Note: the PDK is modified. The flow below ran on ASAP7 with modified .lib files, in which the cells' delays, pin capacitances and power were randomly rescaled. The results are therefore not those of the original ASAP7. The other PDK files (.lef, .gds, wire RC) are unchanged.

<file path="config.mk">
export PLATFORM = asap7
export DESIGN_NAME = ledsang_pattern_classify
export DESIGN_NICKNAME = d
export VERILOG_FILES = /design/src/rtl/ledsang_pattern_checker_pkg.sv /design/src/rtl/ledsang_pattern_classify.sv
export SDC_FILE = /design/constraint.sdc
export NUM_CORES = 1
export LEC_CHECK = 0
export BC_NLDM_LIB_FILES = /design/modified/asap7sc7p5t_AO_RVT_FF_nldm_211120.lib /design/modified/asap7sc7p5t_INVBUF_RVT_FF_nldm_220122.lib /design/modified/asap7sc7p5t_OA_RVT_FF_nldm_211120.lib /design/modified/asap7sc7p5t_SIMPLE_RVT_FF_nldm_211120.lib /design/modified/asap7sc7p5t_SEQ_RVT_FF_nldm_220123.lib
export BUFFER_PORTS_ARGS = -buffer_cell BUFx2_ASAP7_75t_R
export CAP_MARGIN = 10
export CORE_AREA = 1 1 5.1 5.3
export CORNER = BC
export DETAILED_ROUTE_END_ITERATION = 8
export DIE_AREA = 0 0 6.1 6.3
export GPL_TIMING_DRIVEN = 0
export PLACE_DENSITY = 0.6
export SLEW_MARGIN = 40
export SYNTH_ARGS = -nofsm -noshare
export SYNTH_HDL_FRONTEND = slang
export SYNTH_SLANG_ARGS = --single-unit
</file>
<file path="constraint.sdc">
# times in ps, capacitances in fF
create_clock -name vclk -period 604
set_input_delay 90.6 -clock vclk [all_inputs]
set_output_delay 90.6 -clock vclk [all_outputs]
set_load 1 [all_outputs]
</file>
<file path="src/rtl/ledsang_pattern_checker_pkg.sv">
// -----------------------------------------------------------------------------
// ledsang_pkg
// Shared types and helpers for the LED fill/drain chaser checker.
//   LED_W         default LED bus width
//   state_t       tracking state of the checker (HUNT / SYNC / LOCKED)
//   exp_idx()     successor of a cycle index, modulo 2*width
//   idx_to_level()number of lit LEDs for a cycle index
// -----------------------------------------------------------------------------
package ledsang_pkg;

    localparam int unsigned LED_W = 8;

    typedef enum logic [1:0] {
        HUNT   = 2'd0,
        SYNC   = 2'd1,
        LOCKED = 2'd2
    } state_t;

    // Index the generator must show next; the cycle has 2*width steps.
    function automatic int unsigned exp_idx(input int unsigned idx, input int unsigned width);
        return (idx + 32'd1) % (32'd2 * width);
    endfunction

    // Fill half counts up to width, drain half counts back down.
    function automatic int unsigned idx_to_level(input int unsigned idx, input int unsigned width);
        return (idx <= width) ? idx : ((32'd2 * width) - idx);
    endfunction

endpackage

</file>
<file path="src/rtl/ledsang_pattern_classify.sv">
// -----------------------------------------------------------------------------
// ledsang_pattern_classify
// Combinational decoder of one LED bus sample into its position in the
// fill/drain cycle.
//   i_led    in  WIDTH  LED bus sample
//   o_legal  out 1      sample is a member of the chaser sequence
//   o_idx    out IW     cycle index (0 when illegal)
// Fill patterns (k ones from LSB, k=0..WIDTH) map to idx=k; drain patterns
// (k ones from MSB, k=1..WIDTH-1) map to idx=2*WIDTH-k.
// -----------------------------------------------------------------------------
module ledsang_pattern_classify
    import ledsang_pkg::*;
#(
    parameter int unsigned WIDTH = LED_W,
    parameter int unsigned IW    = $clog2(2 * WIDTH)
) (
    input  logic [WIDTH-1:0] i_led,
    output logic             o_legal,
    output logic [IW-1:0]    o_idx
);
    localparam logic [WIDTH-1:0] ONES = '1;

    logic [WIDTH:0]   w_fill_hit;
    logic [WIDTH-1:0] w_drain_hit;

    // Match every legal pattern; hits are mutually exclusive so indices can be OR-merged.
    always_comb begin
        w_fill_hit  = '0;
        w_drain_hit = '0;
        o_idx       = '0;
        for (int k = 0; k <= WIDTH; k++) begin
            w_fill_hit[k] = (i_led == ~(ONES << k));
            o_idx         = o_idx | (w_fill_hit[k] ? IW'(k) : {IW{1'b0}});
        end
        // k=WIDTH would be all-ones, already claimed by the fill side as idx=WIDTH.
        for (int k = 1; k < WIDTH; k++) begin
            w_drain_hit[k] = (i_led == (ONES << (WIDTH - k)));
            o_idx          = o_idx | (w_drain_hit[k] ? IW'((2 * WIDTH) - k) : {IW{1'b0}});
        end
        o_legal = (|w_fill_hit) | (|w_drain_hit);
    end
endmodule

</file>
<file path="asap7_excerpts/config.mk">
# Some lines of asap7/config.mk
# A value set with ?= is a default, which the design's own settings replace.
export DONT_USE_CELLS          = *x1p*_ASAP7* *xp*_ASAP7*
export DONT_USE_CELLS          += SDF* ICG*
export IO_PLACER_H             ?= M4
export IO_PLACER_V             ?= M5
export MIN_ROUTING_LAYER       ?= M2
export MIN_CLK_ROUTING_LAYER   ?= M4
export MAX_ROUTING_LAYER       ?= M7
</file>
<file path="asap7_excerpts/tech.lef">
# Some lines of asap7/lef/asap7_tech_1x_201209.lef
LAYER M2
  TYPE ROUTING ;
  DIRECTION HORIZONTAL ;
  WIDTH 0.018 ;
  PITCH 0.045 0.036 ;
END M2
LAYER M3
  TYPE ROUTING ;
  DIRECTION VERTICAL ;
  PITCH 0.036 ;
  WIDTH 0.018 ;
END M3
LAYER M4
  TYPE ROUTING ;
  DIRECTION HORIZONTAL ;
  PITCH 0.048 ;
  WIDTH 0.024 ;
END M4
LAYER M5
  TYPE ROUTING ;
  DIRECTION VERTICAL ;
  PITCH 0.048 ;
  WIDTH 0.024 ;
END M5
LAYER M6
  TYPE ROUTING ;
  DIRECTION HORIZONTAL ;
  PITCH 0.064 ;
  WIDTH 0.032 ;
END M6
LAYER M7
  TYPE ROUTING ;
  DIRECTION VERTICAL ;
  PITCH 0.064 ;
  WIDTH 0.032 ;
  TYPE ROUTING ;
  DIRECTION VERTICAL ;
END M7
# Some lines of asap7/lef/asap7sc7p5t_28_R_1x_220121a.lef
SITE asap7sc7p5t
  CLASS CORE ;
  SIZE 0.054 BY 0.270 ;
END asap7sc7p5t
</file>
<file path="asap7_excerpts/setRC.tcl">
# Some lines of asap7/setRC.tcl
# Resistance in kohm and capacitance in fF, per um of wire. Final timing uses extracted values instead.
set_layer_rc -layer M2 -resistance 4.62311E-02 -capacitance 1.84542E-01
set_layer_rc -layer M3 -resistance 3.63251E-02 -capacitance 1.53955E-01
set_layer_rc -layer M4 -resistance 2.03083E-02 -capacitance 1.89434E-01
set_layer_rc -layer M5 -resistance 1.93005E-02 -capacitance 1.71593E-01
set_layer_rc -layer M6 -resistance 1.18619E-02 -capacitance 1.76146E-01
set_layer_rc -layer M7 -resistance 1.25311E-02 -capacitance 1.47030E-01
set_wire_rc -signal -resistance 3.23151E-02 -capacitance 1.73323E-01
set_wire_rc -clock -resistance 5.13971E-02 -capacitance 1.44549E-01
</file>
<file path="asap7_excerpts/modified/cells.lib">
/* Modified .lib (not the original ASAP7 values) */
/* An excerpt, not the whole library; the values are the modified ones that the flow read. Cells:
   for some kinds of gate, the type with the most total area after synthesis (run 1). Some cells of
   the worst setup path after layout (run 1) are included. Some of that path's arcs have their delay
   table, with only the index points near the path's slews and loads. The other tables are samples,
   cut to their first index points. Units and nominal conditions, the same in each file, are given
   once. Other cells, attributes and tables are omitted. */
/* /design/modified/asap7sc7p5t_AO_RVT_FF_nldm_211120.lib (modified) */
library (asap7sc7p5t_AO_RVT_FF_nldm_211120) {
  delay_model : table_lookup;
  capacitive_load_unit (1,ff);
  leakage_power_unit : "1pW";
  time_unit : "1ps";
  voltage_unit : "1V";
  input_threshold_pct_fall : 50;
  input_threshold_pct_rise : 50;
  nom_voltage : 0.77;
  output_threshold_pct_fall : 50;
  output_threshold_pct_rise : 50;
  slew_lower_threshold_pct_fall : 10;
  slew_lower_threshold_pct_rise : 10;
  slew_upper_threshold_pct_fall : 90;
  slew_upper_threshold_pct_rise : 90;
  lu_table_template (delay_template_7x7_x1) {
    variable_1 : input_net_transition;
    variable_2 : total_output_net_capacitance;
  }
  cell (AO32x2_ASAP7_75t_R) {
    area : 0.13122;
    leakage_power () {
      value : 88.7355;
    }
    pin (Y) {
      direction : output;
      function : "(A1 * A2 * A3) + (B1 * B2)";
      timing () {
        related_pin : "A1";
        timing_sense : positive_unate;
        timing_type : combinational;
        cell_rise (delay_template_7x7_x1) {
          index_1 ("5, 10");
          index_2 ("1.44, 2.88, 5.76");
          values ( \
            "25.6656, 29.4146, 35.5834", \
            "27.2976, 31.0459, 37.2165" \
          );
        }
      }
    }
    pin (A1) {
      direction : input;
      capacitance : 0.584399;
    }
    pin (A2) {
      direction : input;
      capacitance : 0.488326;
    }
    pin (A3) {
      direction : input;
      capacitance : 0.537904;
    }
    pin (B1) {
      direction : input;
      capacitance : 0.506853;
    }
    pin (B2) {
      direction : input;
      capacitance : 0.461376;
    }
  }
}
/* /design/modified/asap7sc7p5t_INVBUF_RVT_FF_nldm_220122.lib (modified) */
library (asap7sc7p5t_INVBUF_RVT_FF_nldm_211120) {
  lu_table_template (delay_template_7x7_x1) {
    variable_1 : input_net_transition;
    variable_2 : total_output_net_capacitance;
  }
  cell (BUFx2_ASAP7_75t_R) {
    area : 0.0729;
    pin (Y) {
      direction : output;
      function : "A";
      timing () {
        related_pin : "A";
        timing_sense : positive_unate;
        timing_type : combinational;
        cell_rise (delay_template_7x7_x1) {
          index_1 ("5, 10");
          index_2 ("2.88, 5.76");
          values ( \
            "17.4177, 22.1339", \
            "19.1842, 23.9033" \
          );
        }
      }
    }
    pin (A) {
      direction : input;
      capacitance : 0.663598;
    }
  }
  cell (BUFx6f_ASAP7_75t_R) {
    area : 0.1458;
    leakage_power () {
      value : 367.911;
    }
    pin (Y) {
      direction : output;
      function : "A";
    }
    pin (A) {
      direction : input;
      capacitance : 1.53313;
    }
  }
  cell (INVx1_ASAP7_75t_R) {
    area : 0.04374;
    leakage_power () {
      value : 44.358;
    }
    pin (Y) {
      direction : output;
      function : "!A";
      timing () {
        related_pin : "A";
        timing_sense : negative_unate;
        timing_type : combinational;
        cell_rise (delay_template_7x7_x1) {
          index_1 ("5, 10, 20");
          index_2 ("0.72, 1.44, 2.88");
          values ( \
            "5.92027, 8.17137, 12.5794", \
            "7.60503, 10.0883, 14.4764", \
            "9.98929, 13.2878, 18.4854" \
          );
        }
      }
    }
    pin (A) {
      direction : input;
      capacitance : 0.676879;
    }
  }
}
/* /design/modified/asap7sc7p5t_OA_RVT_FF_nldm_211120.lib (modified) */
library (asap7sc7p5t_OA_RVT_FF_nldm_211120) {
  lu_table_template (delay_template_7x7_x1) {
    variable_1 : input_net_transition;
    variable_2 : total_output_net_capacitance;
  }
  cell (OA211x2_ASAP7_75t_R) {
    area : 0.11664;
    leakage_power () {
      value : 145.028;
    }
    pin (Y) {
      direction : output;
      function : "(A1 * B * C) + (A2 * B * C)";
      timing () {
        related_pin : "A1";
        timing_sense : positive_unate;
        timing_type : combinational;
        cell_rise (delay_template_7x7_x1) {
          index_1 ("5, 10, 20");
          index_2 ("1.44, 2.88, 5.76");
          values ( \
            "25.9411, 29.8063, 36.1902", \
            "27.8435, 31.5804, 37.995", \
            "31.5062, 35.3339, 41.7244" \
          );
        }
      }
    }
    pin (A1) {
      direction : input;
      capacitance : 0.568224;
    }
    pin (A2) {
      direction : input;
      capacitance : 0.59894;
    }
    pin (B) {
      direction : input;
      capacitance : 0.458868;
    }
    pin (C) {
      direction : input;
      capacitance : 0.469624;
    }
  }
}
/* /design/modified/asap7sc7p5t_SIMPLE_RVT_FF_nldm_211120.lib (modified) */
library (asap7sc7p5t_SIMPLE_RVT_FF_nldm_250407) {
  lu_table_template (delay_template_7x7) {
    variable_1 : input_net_transition;
    variable_2 : total_output_net_capacitance;
  }
  power_lut_template (power_template_7x7) {
    variable_1 : input_transition_time;
    variable_2 : total_output_net_capacitance;
  }
  cell (AND2x4_ASAP7_75t_R) {
    area : 0.1458;
    cell_leakage_power : 244.929;
    leakage_power () {
      value : 244.929;
    }
    pin (Y) {
      direction : output;
      function : "(A * B)";
      internal_power () {
        related_pin : "B";
        rise_power (power_template_7x7) {
          index_1 ("5, 10, 20");
          index_2 ("2.88, 5.76");
          values ( \
            "0.709926, 0.733882", \
            "0.699443, 0.722362", \
            "0.687277, 0.703091" \
          );
        }
      }
    }
    pin (A) {
      direction : input;
      capacitance : 1.21855;
    }
    pin (B) {
      direction : input;
      capacitance : 1.17428;
    }
  }
  cell (AND5x1_ASAP7_75t_R) {
    area : 0.11664;
    pin (Y) {
      direction : output;
      function : "(A * B * C * D * E)";
      timing () {
        related_pin : "E";
        timing_sense : positive_unate;
        timing_type : combinational;
        cell_fall (delay_template_7x7) {
          index_1 ("20, 40, 80");
          index_2 ("5.76, 11.52, 23.04");
          values ( \
            "64.0695, 89.4188, 139.668", \
            "75.0524, 100.42, 150.662", \
            "90.8474, 116.295, 166.57" \
          );
        }
      }
    }
    pin (A) {
      direction : input;
      capacitance : 0.611043;
    }
    pin (B) {
      direction : input;
      capacitance : 0.562722;
    }
    pin (C) {
      direction : input;
      capacitance : 0.561196;
    }
    pin (D) {
      direction : input;
      capacitance : 0.560848;
    }
    pin (E) {
      direction : input;
      capacitance : 0.605237;
    }
  }
  cell (NAND2x1_ASAP7_75t_R) {
    area : 0.08748;
    cell_leakage_power : 92.739;
    leakage_power () {
      value : 92.739;
    }
    pin (Y) {
      direction : output;
      function : "(!A) + (!B)";
      timing () {
        related_pin : "A";
        timing_sense : negative_unate;
        timing_type : combinational;
        cell_rise (delay_template_7x7) {
          index_1 ("5, 10");
          index_2 ("0.72, 1.44, 2.88");
          values ( \
            "15.7425, 19.8071, 27.7081", \
            "19.0698, 23.1586, 31.1134" \
          );
        }
      }
      internal_power () {
        related_pin : "B";
        rise_power (power_template_7x7) {
          index_1 ("5, 10, 20");
          index_2 ("0.72, 1.44");
          values ( \
            "0.150215, 0.164234", \
            "0.137005, 0.149168", \
            "0.132335, 0.139611" \
          );
        }
      }
    }
    pin (A) {
      direction : input;
      capacitance : 0.927923;
    }
    pin (B) {
      direction : input;
      capacitance : 0.929273;
    }
  }
  cell (NOR2x1_ASAP7_75t_R) {
    area : 0.08748;
    cell_leakage_power : 61.9284;
    leakage_power () {
      value : 61.9284;
    }
    pin (Y) {
      direction : output;
      function : "(!A * !B)";
    }
    pin (A) {
      direction : input;
      capacitance : 0.882446;
    }
    pin (B) {
      direction : input;
      capacitance : 0.894394;
    }
  }
  cell (NOR3x1_ASAP7_75t_R) {
    area : 0.16038;
    pin (Y) {
      direction : output;
      function : "(!A * !B * !C)";
      timing () {
        related_pin : "C";
        timing_sense : negative_unate;
        timing_type : combinational;
        cell_fall (delay_template_7x7) {
          index_1 ("20, 40");
          index_2 ("2.88, 5.76, 11.52");
          values ( \
            "27.8027, 37.6678, 56.9419", \
            "35.9136, 46.7482, 66.1273" \
          );
        }
      }
    }
    pin (A) {
      direction : input;
      capacitance : 1.16254;
    }
    pin (B) {
      direction : input;
      capacitance : 1.13116;
    }
    pin (C) {
      direction : input;
      capacitance : 1.09933;
    }
  }
  cell (OR3x1_ASAP7_75t_R) {
    area : 0.08748;
    pin (Y) {
      direction : output;
      function : "(A) + (B) + (C)";
      timing () {
        related_pin : "A";
        timing_sense : positive_unate;
        timing_type : combinational;
        cell_fall (delay_template_7x7) {
          index_1 ("10, 20");
          index_2 ("0.72, 1.44");
          values ( \
            "30.3843, 34.4209", \
            "34.8848, 38.9181" \
          );
        }
      }
    }
    pin (A) {
      direction : input;
      capacitance : 0.653695;
    }
    pin (B) {
      direction : input;
      capacitance : 0.613187;
    }
    pin (C) {
      direction : input;
      capacitance : 0.646268;
    }
  }
  cell (OR4x1_ASAP7_75t_R) {
    area : 0.10206;
    cell_leakage_power : 58.0466;
    leakage_power () {
      value : 58.0466;
    }
    pin (Y) {
      direction : output;
      function : "(A) + (B) + (C) + (D)";
      internal_power () {
        related_pin : "D";
        rise_power (power_template_7x7) {
          index_1 ("5, 10");
          index_2 ("0.72, 1.44");
          values ( \
            "0.193619, 0.199923", \
            "0.191941, 0.19835" \
          );
        }
      }
    }
    pin (A) {
      direction : input;
      capacitance : 0.65693;
    }
    pin (B) {
      direction : input;
      capacitance : 0.613645;
    }
    pin (C) {
      direction : input;
      capacitance : 0.612334;
    }
    pin (D) {
      direction : input;
      capacitance : 0.630443;
    }
  }
  cell (XNOR2x2_ASAP7_75t_R) {
    area : 0.16038;
    cell_leakage_power : 149.734;
    leakage_power () {
      value : 149.734;
    }
    pin (Y) {
      direction : output;
      function : "(A * B) + (!A * !B)";
      timing () {
        related_pin : "A";
        timing_sense : non_unate;
        timing_type : combinational;
        cell_rise (delay_template_7x7) {
          index_1 ("5, 10");
          index_2 ("1.44, 2.88");
          values ( \
            "32.9691, 36.5743", \
            "34.8062, 38.42" \
          );
        }
      }
    }
    pin (A) {
      direction : input;
      capacitance : 1.2554;
    }
    pin (B) {
      direction : input;
      capacitance : 1.17663;
    }
  }
}
</file>
The following results are with the modified .lib, not the original.
# ---- Word level (Yosys, flattened, before mapping)
# Cells that the tools add are included.
dict set report totals {
  mem_bits_rw 0
  rom_bits 0
  register_bits 0
  out_inout_bits 5
  latch_bits 0
  memories 0
  inputBits 8
}
dict set report classes {
  n_eq_ne 15
  mul 0
  div_mod_pow 0
  n_addsub 0
  n_reduce_logical 3
  mux 15
  bitwise_logic 15
  magnitude_cmp 0
  shift 0
}
# operator n
set op_table {}
lappend op_table {{$eq 8x8->1 const B} 8}
lappend op_table {{$mux 4} 8}
lappend op_table {{$or 4x4->4} 7}
lappend op_table {{$mux 3} 4}
lappend op_table {{$or 3x3->3} 3}
lappend op_table {{$reduce_or 9->1} 1}
lappend op_table {{$eq 8x1->1 const B} 1}
lappend op_table {{$eq 8x2->1 const B} 1}
lappend op_table {{$eq 8x3->1 const B} 1}
lappend op_table {{$eq 8x4->1 const B} 1}
lappend op_table {{$eq 8x5->1 const B} 1}
lappend op_table {{$eq 8x6->1 const B} 1}
lappend op_table {{$eq 8x7->1 const B} 1}
lappend op_table {{$logic_not 8->1} 1}
lappend op_table {{$reduce_or 7->1} 1}
lappend op_table {{$mux 2} 2}
lappend op_table {{$or 3x4->4} 1}
lappend op_table {{$or 2x3->3} 1}
lappend op_table {{$or 1x2->2} 1}
lappend op_table {{$or 2x2->2} 1}
lappend op_table {{$mux 1} 1}
lappend op_table {{$or 1x1->1} 1}

# ---- Logic depth before layout (Yosys ltp)
# Gate-level depths: netlist (run 1).
dict set report logic_depth {
  ltp_word 16
  ltp_mapped 5
  ltp_nobuf 4
}

# ---- Least setup slack after synthesis (run 1)
# No wires, ideal clock.
dict set report synth_timing {
  path_type {input to output}
  start {input port i_led[5]}
  end {output port o_legal}
  arrival_time_ps 247.2
  path_stages 5
  setup_slack_ps 266.2
  cell_sequence {BUFx6f NAND2x1 OR5x1 NAND2x1 OR4x1}
}
dict set report synth_via {
  elab_chain_cells 3
}
# element line
set synth_lines {}
lappend synth_lines {{start: declaration} ledsang_pattern_classify.sv:17} ;# input logic [WIDTH-1:0] i_led,
lappend synth_lines {{$eq 8x1->1 (tied with other cells)} ledsang_pattern_classify.sv:32} ;# w_fill_hit[k] = (i_led == ~(ONES << k));
lappend synth_lines {{$reduce_or 9->1 / $reduce_or 7->1 (equally long branches)} ledsang_pattern_classify.sv:40} ;# o_legal = (|w_fill_hit) | (|w_drain_hit);
lappend synth_lines {{$or 1x1->1 (*)} ledsang_pattern_classify.sv:40}
lappend synth_lines {{end: declaration} ledsang_pattern_classify.sv:18} ;# output logic o_legal,
# Mark *: on every way between the ends. The rest lies on a longest branch, timed or not.

# ---- Worst setup path in the final report (run 1)
dict set report layout_timing {
  start {input port i_led[3]}
  end {output port o_idx[0]}
}
dict set report layout_via {
  elab_chain_cells 16
}
# element line
set layout_lines {}
lappend layout_lines {{$eq 8x1->1} ledsang_pattern_classify.sv:32}
lappend layout_lines {{$mux 1} ledsang_pattern_classify.sv:33} ;# o_idx = o_idx | (w_fill_hit[k] ? IW'(k) : {IW{1'b0}});
lappend layout_lines {{$or 1x2->2} ledsang_pattern_classify.sv:33}
lappend layout_lines {{$or 2x2->2} ledsang_pattern_classify.sv:33}
lappend layout_lines {{$or 2x3->3} ledsang_pattern_classify.sv:33}
lappend layout_lines {{$or 3x3->3 (3 in series)} ledsang_pattern_classify.sv:33}
lappend layout_lines {{$or 3x4->4} ledsang_pattern_classify.sv:33}
lappend layout_lines {{$or 4x4->4 (6 in series)} ledsang_pattern_classify.sv:38} ;# o_idx = o_idx | (w_drain_hit[k] ? IW'((2 * WIDTH) - k) : {IW{1'b0}});
lappend layout_lines {{$or 4x4->4 (*)} ledsang_pattern_classify.sv:38}
lappend layout_lines {{end: declaration} ledsang_pattern_classify.sv:19} ;# output logic [IW-1:0] o_idx
# Marked as above.

# ---- The excerpt's cells in the synthesized netlist (run 1)
# cell n area_um2
set synth_cell_usage {}
lappend synth_cell_usage {AND2x4 3 0.437}
lappend synth_cell_usage {NAND2x1 5 0.437}
lappend synth_cell_usage {OR4x1 4 0.408}
lappend synth_cell_usage {AND5x1 3 0.350}
lappend synth_cell_usage {OR3x1 4 0.350}
lappend synth_cell_usage {NOR2x1 3 0.262}
lappend synth_cell_usage {OA211x2 2 0.233}
lappend synth_cell_usage {INVx1 4 0.175}
lappend synth_cell_usage {NOR3x1 1 0.160}
lappend synth_cell_usage {XNOR2x2 1 0.160}
lappend synth_cell_usage {BUFx6f 1 0.146}
lappend synth_cell_usage {AO32x2 1 0.131}
lappend synth_cell_usage {{other types (5)} 10 0.991}
lappend synth_cell_usage {total 42 4.243}

# ---- Slew, load and delay along the final worst setup path (run 1)
# Extracted parasitics: loads include the wires, and delays are computed at the effective capacitance, not at the whole load.
dict set report layout_launch {
  path_type {input to output}
  input_arrival_ps 90.6
}
# cell arc edge_in_out input_wire_delay_ps input_transition_ps fanout load_cap_fF arc_delay_ps out_arrival_ps
set layout_arcs {}
lappend layout_arcs {BUFx2 {A to Y} {rise to rise} 0.0 0.1 7 5.61 19.9 110.6}
lappend layout_arcs {NOR3x1 {C to Y} {rise to fall} 0.3 23.1 5 3.44 30.8 141.7}
lappend layout_arcs {AND5x1 {E to Y} {fall to fall} 0.6 39.0 1 0.68 52.1 194.4}
lappend layout_arcs {OR4x1 {D to Y} {fall to fall} 0.0 13.0 1 0.71 42.2 236.6}
lappend layout_arcs {OR3x1 {A to Y} {fall to fall} 0.1 15.3 1 0.75 32.9 269.6}
lappend layout_arcs {BUFx2 {A to Y} {fall to fall} 0.1 13.7 1 1.11 18.0 287.6}
dict set report layout_capture {
  arrival_time_ps 287.7
  t_required_ps 513.4
  setup_slack_ps 225.7
}

The following results are with the modified .lib, not the original.
==> flow_summary.json, run 1 <==
{
  "status": "finished clean",
  "syn-num-nets": 50,
  "grt_use_total_pct": 2.94,
  "synth.avg_cell_area_um2": 0.101,
  "antenna_cells": 0,
  "area_delta_synth_final_pct": 41.2,
  "io_pins": 13,
  "drive_above_1_share_pct": 37.0,
  "maxSlewViolCount": 0,
  "crit_fanout": 7,
  "ir_worst_vdd_v": 0.000120,
  "slew_headroom_pct": 86.5,
  "cp.required_ps": 513,
  "netlist.area_leader.share_pct": 10.3,
  "cts_resized": 0,
  "p_switching_uw": 4.25,
  "worst_pin_slew_ps": 43.3,
  "startpoint": "i_led[3]",
  "rows": 15,
  "clockBufferCount": 0,
  "syn-cell-area_um2": 4.24,
  "firstDrtPassIters": 1,
  "antenna_left": 0,
  "rsz0062_at_grt": "no",
  "swShare_pct": 63.6,
  "vias_per_cell": 5.12,
  "synth.most_common_cell": "NAND2x1",
  "worst_ep_arrival_time_ps": 288,
  "start_util_pct": 25.9,
  "drcViolationCount": 0,
  "grt_pass1_wl_um": 156,
  "core_area_um2": 16.4,
  "yosysWarnings": 1,
  "chipWidth_um": 6.10,
  "io_buffer_count": 12,
  "pwr-share-seq_pct": 0,
  "power_frac_comb_pct": 100.0,
  "fin_util_pct": 36.5,
  "grt_max_degree": 10,
  "wl_um": 96,
  "tns_ps": 0,
  "syn_inst": 42,
  "first_iter_violations": 0,
  "gr-total-overflow": 0,
  "synth_top_cells_by_count": "NAND2x1, AND4x1, INVx1, OR3x1, OR4x1",
  "p_leak_uw": 0.00475,
  "cts_setup_buffers": 0,
  "hp-class": "in -> out",
  "path_class": "in -> out",
  "endpoint_kind": "primary output",
  "drv_cap": 0,
  "setup_viol": 0,
  "synth_cell_types": 17,
  "start_kind": "input pin",
  "ys_seq_area_share_pct": 0,
  "die-area_um2": 38.4,
  "wire_per_inst_um": 1.14,
  "min_period_ps": 378,
  "yosys.area.top_type": "AND2x4",
  "netlist_top_cells_area": "AND2x4, NAND2x1, AND4x1",
  "seq_cell_count": 0,
  "gp_congestion": 0.458,
  "cts_hold_buf": 0,
  "finalNetCount": 64,
  "p_int_uw": 2.43,
  "grt_pass1_vias": 402,
  "num_vias": 430,
  "period_share_pct": 62.6,
  "power_density_mw_per_mm2": 1120,
  "die_h_um": 6.30,
  "max_freq_mhz": 2640,
  "endpoint": "o_idx[0]",
  "hold_viol_final": 0,
  "regArea_um2": 0,
  "pwr-share-clk_pct": 0,
  "dp_hpwl_um": 83.2
}
## worst min-delay path by stage
stage / from / end / slack [ps] / depth (start not counted)
after floorplan: i_led[2] / o_idx[2] / 204 / 1
after global placement: i_led[2] / o_idx[2] / 244 / 3
after detailed placement: i_led[2] / o_idx[2] / 244 / 3
after CTS: i_led[3] / o_idx[2] / 244 / 3
after global routing: i_led[2] / o_idx[2] / 246 / 3
final: i_led[3] / o_idx[2] / 244 / 3
## routing by layer
layer / GRT usage [%] / vias up / wire [um]
M6: 0 / 0 / 0
M2: 6.31 / 221 / 37
M7: 0 / - / 0
M4: 1.49 / 4 / 10
M1: - / 190 / -
M3: 5.86 / 15 / 44
M5: 0.653 / 0 / 3
## area by class of cell
class              instances  area [um^2]
multi-input cells         37         3.92
inverters                  4        0.175
plain buffers              1        0.146
fillers                  108         10.4
repair buffers            12        0.875
well taps                 30        0.875
## through the flow
step           std cells  hold WS, ps  total power, uW  instance area, um^2  worst slack (ps)
2_1_floorplan         42          204             3.79                 4.24               266
3_3_place_gp          84          244             6.69                 5.99               224
3_5_place_dp          84          244             6.74                 5.99               224
4_1_cts               84          244             6.73                 5.99               224
5_1_grt               84          246             7.03                 5.99               218
6_report              84          244             6.69                 5.99               226
## power groups by stage
stage	Combinational [uW]	Clock (uW)	Sequential [uW]
3_3_place_gp	6.69	0	0
6_report	6.69	0	0
5_1_grt	7.03	0	0
3_5_place_dp	6.74	0	0
2_1_floorplan	3.79	0	0
4_1_cts	6.73	0	0
## layout by cell type, fill, tap and decap left out, types with 2 or more instances in the layout
master	n
AND2x4	3
AND3x1	3
AND4x1	4
AND5x1	3
BUFx2	12
INVx1	4
NAND2x1	5
NOR2x1	3
OA211x2	2
OR3x1	4
OR4x1	4
## logic make-up after synthesis
kind of cell	after synthesis	synth area share [%]
AND/OR/NAND/NOR	31	75.3
AO/OA/AOI/OAI	5	13.4
buffers and inverters	5	7.56
XOR/XNOR	1	3.78
## worst max-delay path, stage by stage
cell    delay (ps)
BUFx2           20
NOR3x1          31
AND5x1          52
OR4x1           42
OR3x1           33
BUFx2           18
No activity file was read; power rests on OpenSTA's default activity.
==> run 2: changes to the inputs <==
PLACE_DENSITY = 0.62   (was 0.6)
clock period = 320 ps   (was 604 ps; I/O delays follow)
The following results are with the modified .lib, not the original.
==> run 2 against run 1 <==
Hold slack lost 85 ps. Sequential share of layout area is the same. Die area is the same. Flip-flop and latch count is the same. Total power grew 89%. Via count grew 5.3%. Count of clock-buffer cells in the layout is the same. Setup slack lost 200 ps. Utilization is the same.
==> flow_summary.json, run 2 (synthesis results as in run 1) <==
{
  "status": "finished clean",
  "mostFrequentLayoutCell": "BUFx2",
  "power_density_mw_per_mm2": 2110,
  "antenna_left": 0,
  "slew_headroom_pct": 86.4,
  "vias_per_cell": 5.39,
  "hp-class": "in -> out",
  "grt_pass1_vias": 424,
  "die-area_um2": 38.4,
  "maxSlewViolCount": 0,
  "final_cell_mix": "BUFx2, NAND2x1",
  "drive_above_1_share_pct": 37.0,
  "endpoint_kind": "primary output",
  "fin_util_pct": 36.5,
  "gp_congestion": 0.469,
  "cts_setup_buffers": 0,
  "grt_use_total_pct": 3.05,
  "tns_ps": 0,
  "worst_ep_arrival_time_ps": 246,
  "drv_cap": 0,
  "rows": 15,
  "whs_ps": 159,
  "setup_viol": 0,
  "gr-total-overflow": 0,
  "io_buffer_count": 12,
  "drcViolationCount": 0,
  "antenna_cells": 0,
  "die_h_um": 6.30,
  "hold_viol_final": 0,
  "num_vias": 453,
  "io_pins": 13,
  "start_util_pct": 25.9,
  "cts_hold_buf": 0,
  "grt_max_degree": 10,
  "clockBufferCount": 0,
  "cts_resized": 0,
  "crit_fanout": 7,
  "seq_cell_count": 0,
  "path_class": "in -> out",
  "final_cells": 84,
  "dp.cells": 84,
  "wire_per_inst_um": 1.11,
  "chipWidth_um": 6.10,
  "place_area_um2": 5.99,
  "firstDrtPassIters": 1,
  "area_delta_synth_final_pct": 41.2,
  "dp_hpwl_um": 82.9,
  "max_freq_mhz": 3400,
  "ir_worst_vdd_v": 0.000333,
  "min_period_ps": 294,
  "grt_pass1_wl_um": 165,
  "first_iter_violations": 0,
  "rsz0062_at_grt": "no",
  "finalNetCount": 64,
  "fin_area_um2": 5.99,
  "start_kind": "input pin",
  "wl_um": 93,
  "core_area_um2": 16.4,
  "p_leak_uw": 0.00475,
  "period_share_pct": 91.8,
  "cp.required_ps": 272,
  "worst_pin_slew_ps": 43.5,
  "regArea_um2": 0
}
## run 2: cell counts in the layout (fill, tap and decap cells not counted)
No cell type changed its count.
## run 2: path summary, 6_finish.rpt
path              cells past startpoint        to  startpoint  slack, ps
setup / recovery                      6  o_idx[0]    i_led[3]         26
hold / removal                        3  o_idx[2]    i_led[3]        159
## run 2: worst max-delay path, stage by stage
cell and delay, ps:
BUFx2 20, NOR3x1 31, AND5x1 53, OR4x1 43, OR3x1 33, BUFx2 18
## run 2: layer usage
metal  GRT usage (%)  vias up  wire length (um)
M1                 -      190                 -
M2              7.22      232                33
M3              5.45       23                43
M4             0.803        8                 9
M5              1.52        0                 8
M6                 0        0                 0
M7                 0        -                 0
## run 2: area by class of cell
class,count,area [um^2]
buffer,1,0.146
timing repair buffer,12,0.875
fill,102,10.4
inverter,4,0.175
multi-input combinational,37,3.92
tap,30,0.875
## run 2: per-stage QoR
stage	setup WS (ps)	power (uW)
floorplan	67.4	7.15
CTS	26.2	12.7
global route	19.4	13.4
detailed placement	26.4	12.7
global placement	28.4	12.6
finish	26.1	12.6
## run 2: power by group
| group | internal, uW | switching [uW] |
|---|---|---|
| registers | 0 | 0 |
| logic | 4.59 | 8.05 |
| clock network | 0 | 0 |
==> run 3: changes to the inputs <==
PLACE_DENSITY = 0.51   (was 0.62)
The following results are with the modified .lib, not the original.
==> run 3 against run 2 <==
Via count decreased by 1.3%. Setup slack worse by 1.7 ps. Sequential share of layout area is the same. Cell area unchanged. Fmax decreased by 0.57%. Global-route usage rose by 0.096 points. Non-clock buffer count did not move. Largest power group unchanged. Count of clock-buffer cells in the layout unchanged.
==> flow_summary.json, run 3 (synthesis results as in run 1) <==
{
  "status": "finished clean",
  "worst_pin_slew_ps": 43.7,
  "num_vias": 447,
  "period_share_pct": 92.4,
  "core_area_um2": 16.4,
  "max_freq_mhz": 3380,
  "dp.cells": 84,
  "gr-total-overflow": 0,
  "io_buffer_count": 12,
  "crit_fanout": 7,
  "antenna_left": 0,
  "grt_pass1_wl_um": 168,
  "worst_ep_arrival_time_ps": 248,
  "rows": 15,
  "gp_congestion": 0.471,
  "total_power_uw": 12.8,
  "cp.required_ps": 272,
  "start_kind": "input pin",
  "n_fill_cell": 105,
  "grt_max_degree": 10,
  "min_period_ps": 296,
  "final_cells": 84,
  "place_area_um2": 5.99,
  "cts_hold_buf": 0,
  "grt_pass1_vias": 426,
  "io_pins": 13,
  "start_util_pct": 25.9,
  "seq_cell_count": 0,
  "cts_setup_buffers": 0,
  "hold_viol_final": 0,
  "drcViolationCount": 0,
  "power_density_mw_per_mm2": 2130,
  "area_delta_synth_final_pct": 41.2,
  "fin_area_um2": 5.99,
  "firstDrtPassIters": 2,
  "hp-class": "in -> out",
  "p_leak_uw": 0.00475,
  "maxSlewViolCount": 0,
  "ir_worst_vdd_v": 0.000298,
  "final_cell_mix": "BUFx2, NAND2x1",
  "fin_util_pct": 36.5,
  "regArea_um2": 0,
  "slew_headroom_pct": 86.3,
  "path_class": "in -> out",
  "first_iter_violations": 3,
  "die_h_um": 6.30,
  "vias_per_cell": 5.32,
  "wire_per_inst_um": 1.17,
  "endpoint_kind": "primary output",
  "cts_resized": 0,
  "dp_hpwl_um": 84,
  "mostFrequentLayoutCell": "BUFx2",
  "clockBufferCount": 0,
  "setup_viol": 0,
  "antenna_cells": 0,
  "finalNetCount": 64,
  "wl_um": 98,
  "chipWidth_um": 6.10,
  "die-area_um2": 38.4,
  "drv_cap": 0,
  "tns_ps": 0,
  "rsz0062_at_grt": "no",
  "grt_use_total_pct": 3.15,
  "drive_above_1_share_pct": 37.0
}
-- run 3: cell counts in the layout (fill, tap and decap cells not counted) --
Identical to the previous run, type by type.
-- run 3: worst paths after layout --
check | start | depth (start not counted) | slack (ps) | endpoint
hold / removal | i_led[2] | 3 | 159 | o_idx[2]
setup / recovery | i_led[3] | 6 | 24 | o_idx[0]
-- run 3: per-stage QoR --
stage,hold WS (ps),setup slack (ps)
finish,159,24.4
global route,160,19.6
CTS,158,25.0
detailed placement,158,25.2
global placement,158,26.1
floorplan,119,67.4
-- run 3: report_power, final --
group	switching [uW]	total (uW)	internal, uW
sequential	0	0	0
clock	0	0	0
combinational	8.15	12.8	4.60
total	8.15	12.8	4.60
-- run 3: layout make-up --
class / instances / area [um^2] / share of cell area (%)
multi-input combinational: 37 / 3.92 / 65.5
tap: 30 / 0.875 / 14.6
inverter: 4 / 0.175 / 2.92
timing repair buffer: 12 / 0.875 / 14.6
buffer: 1 / 0.146 / 2.43
-- run 3: worst max-delay path, stage by stage --
cell,delay [ps]
BUFx2,20
NOR3x1,31
AND5x1,53
OR4x1,43
OR3x1,33
BUFx2,18
-- run 3: routing by layer --
layer / wire, um / global-route usage (%) / vias to the layer above / share of wire (%)
M7: 0 / 0 / - / 0
M6: 0 / 0 / 0 / 0
M5: 4 / 0.871 / 0 / 4.1
M4: 7 / 0.688 / 7 / 7.1
M3: 46 / 6.10 / 26 / 47
M2: 38 / 7.63 / 224 / 39
M1: - / - / 190 / -
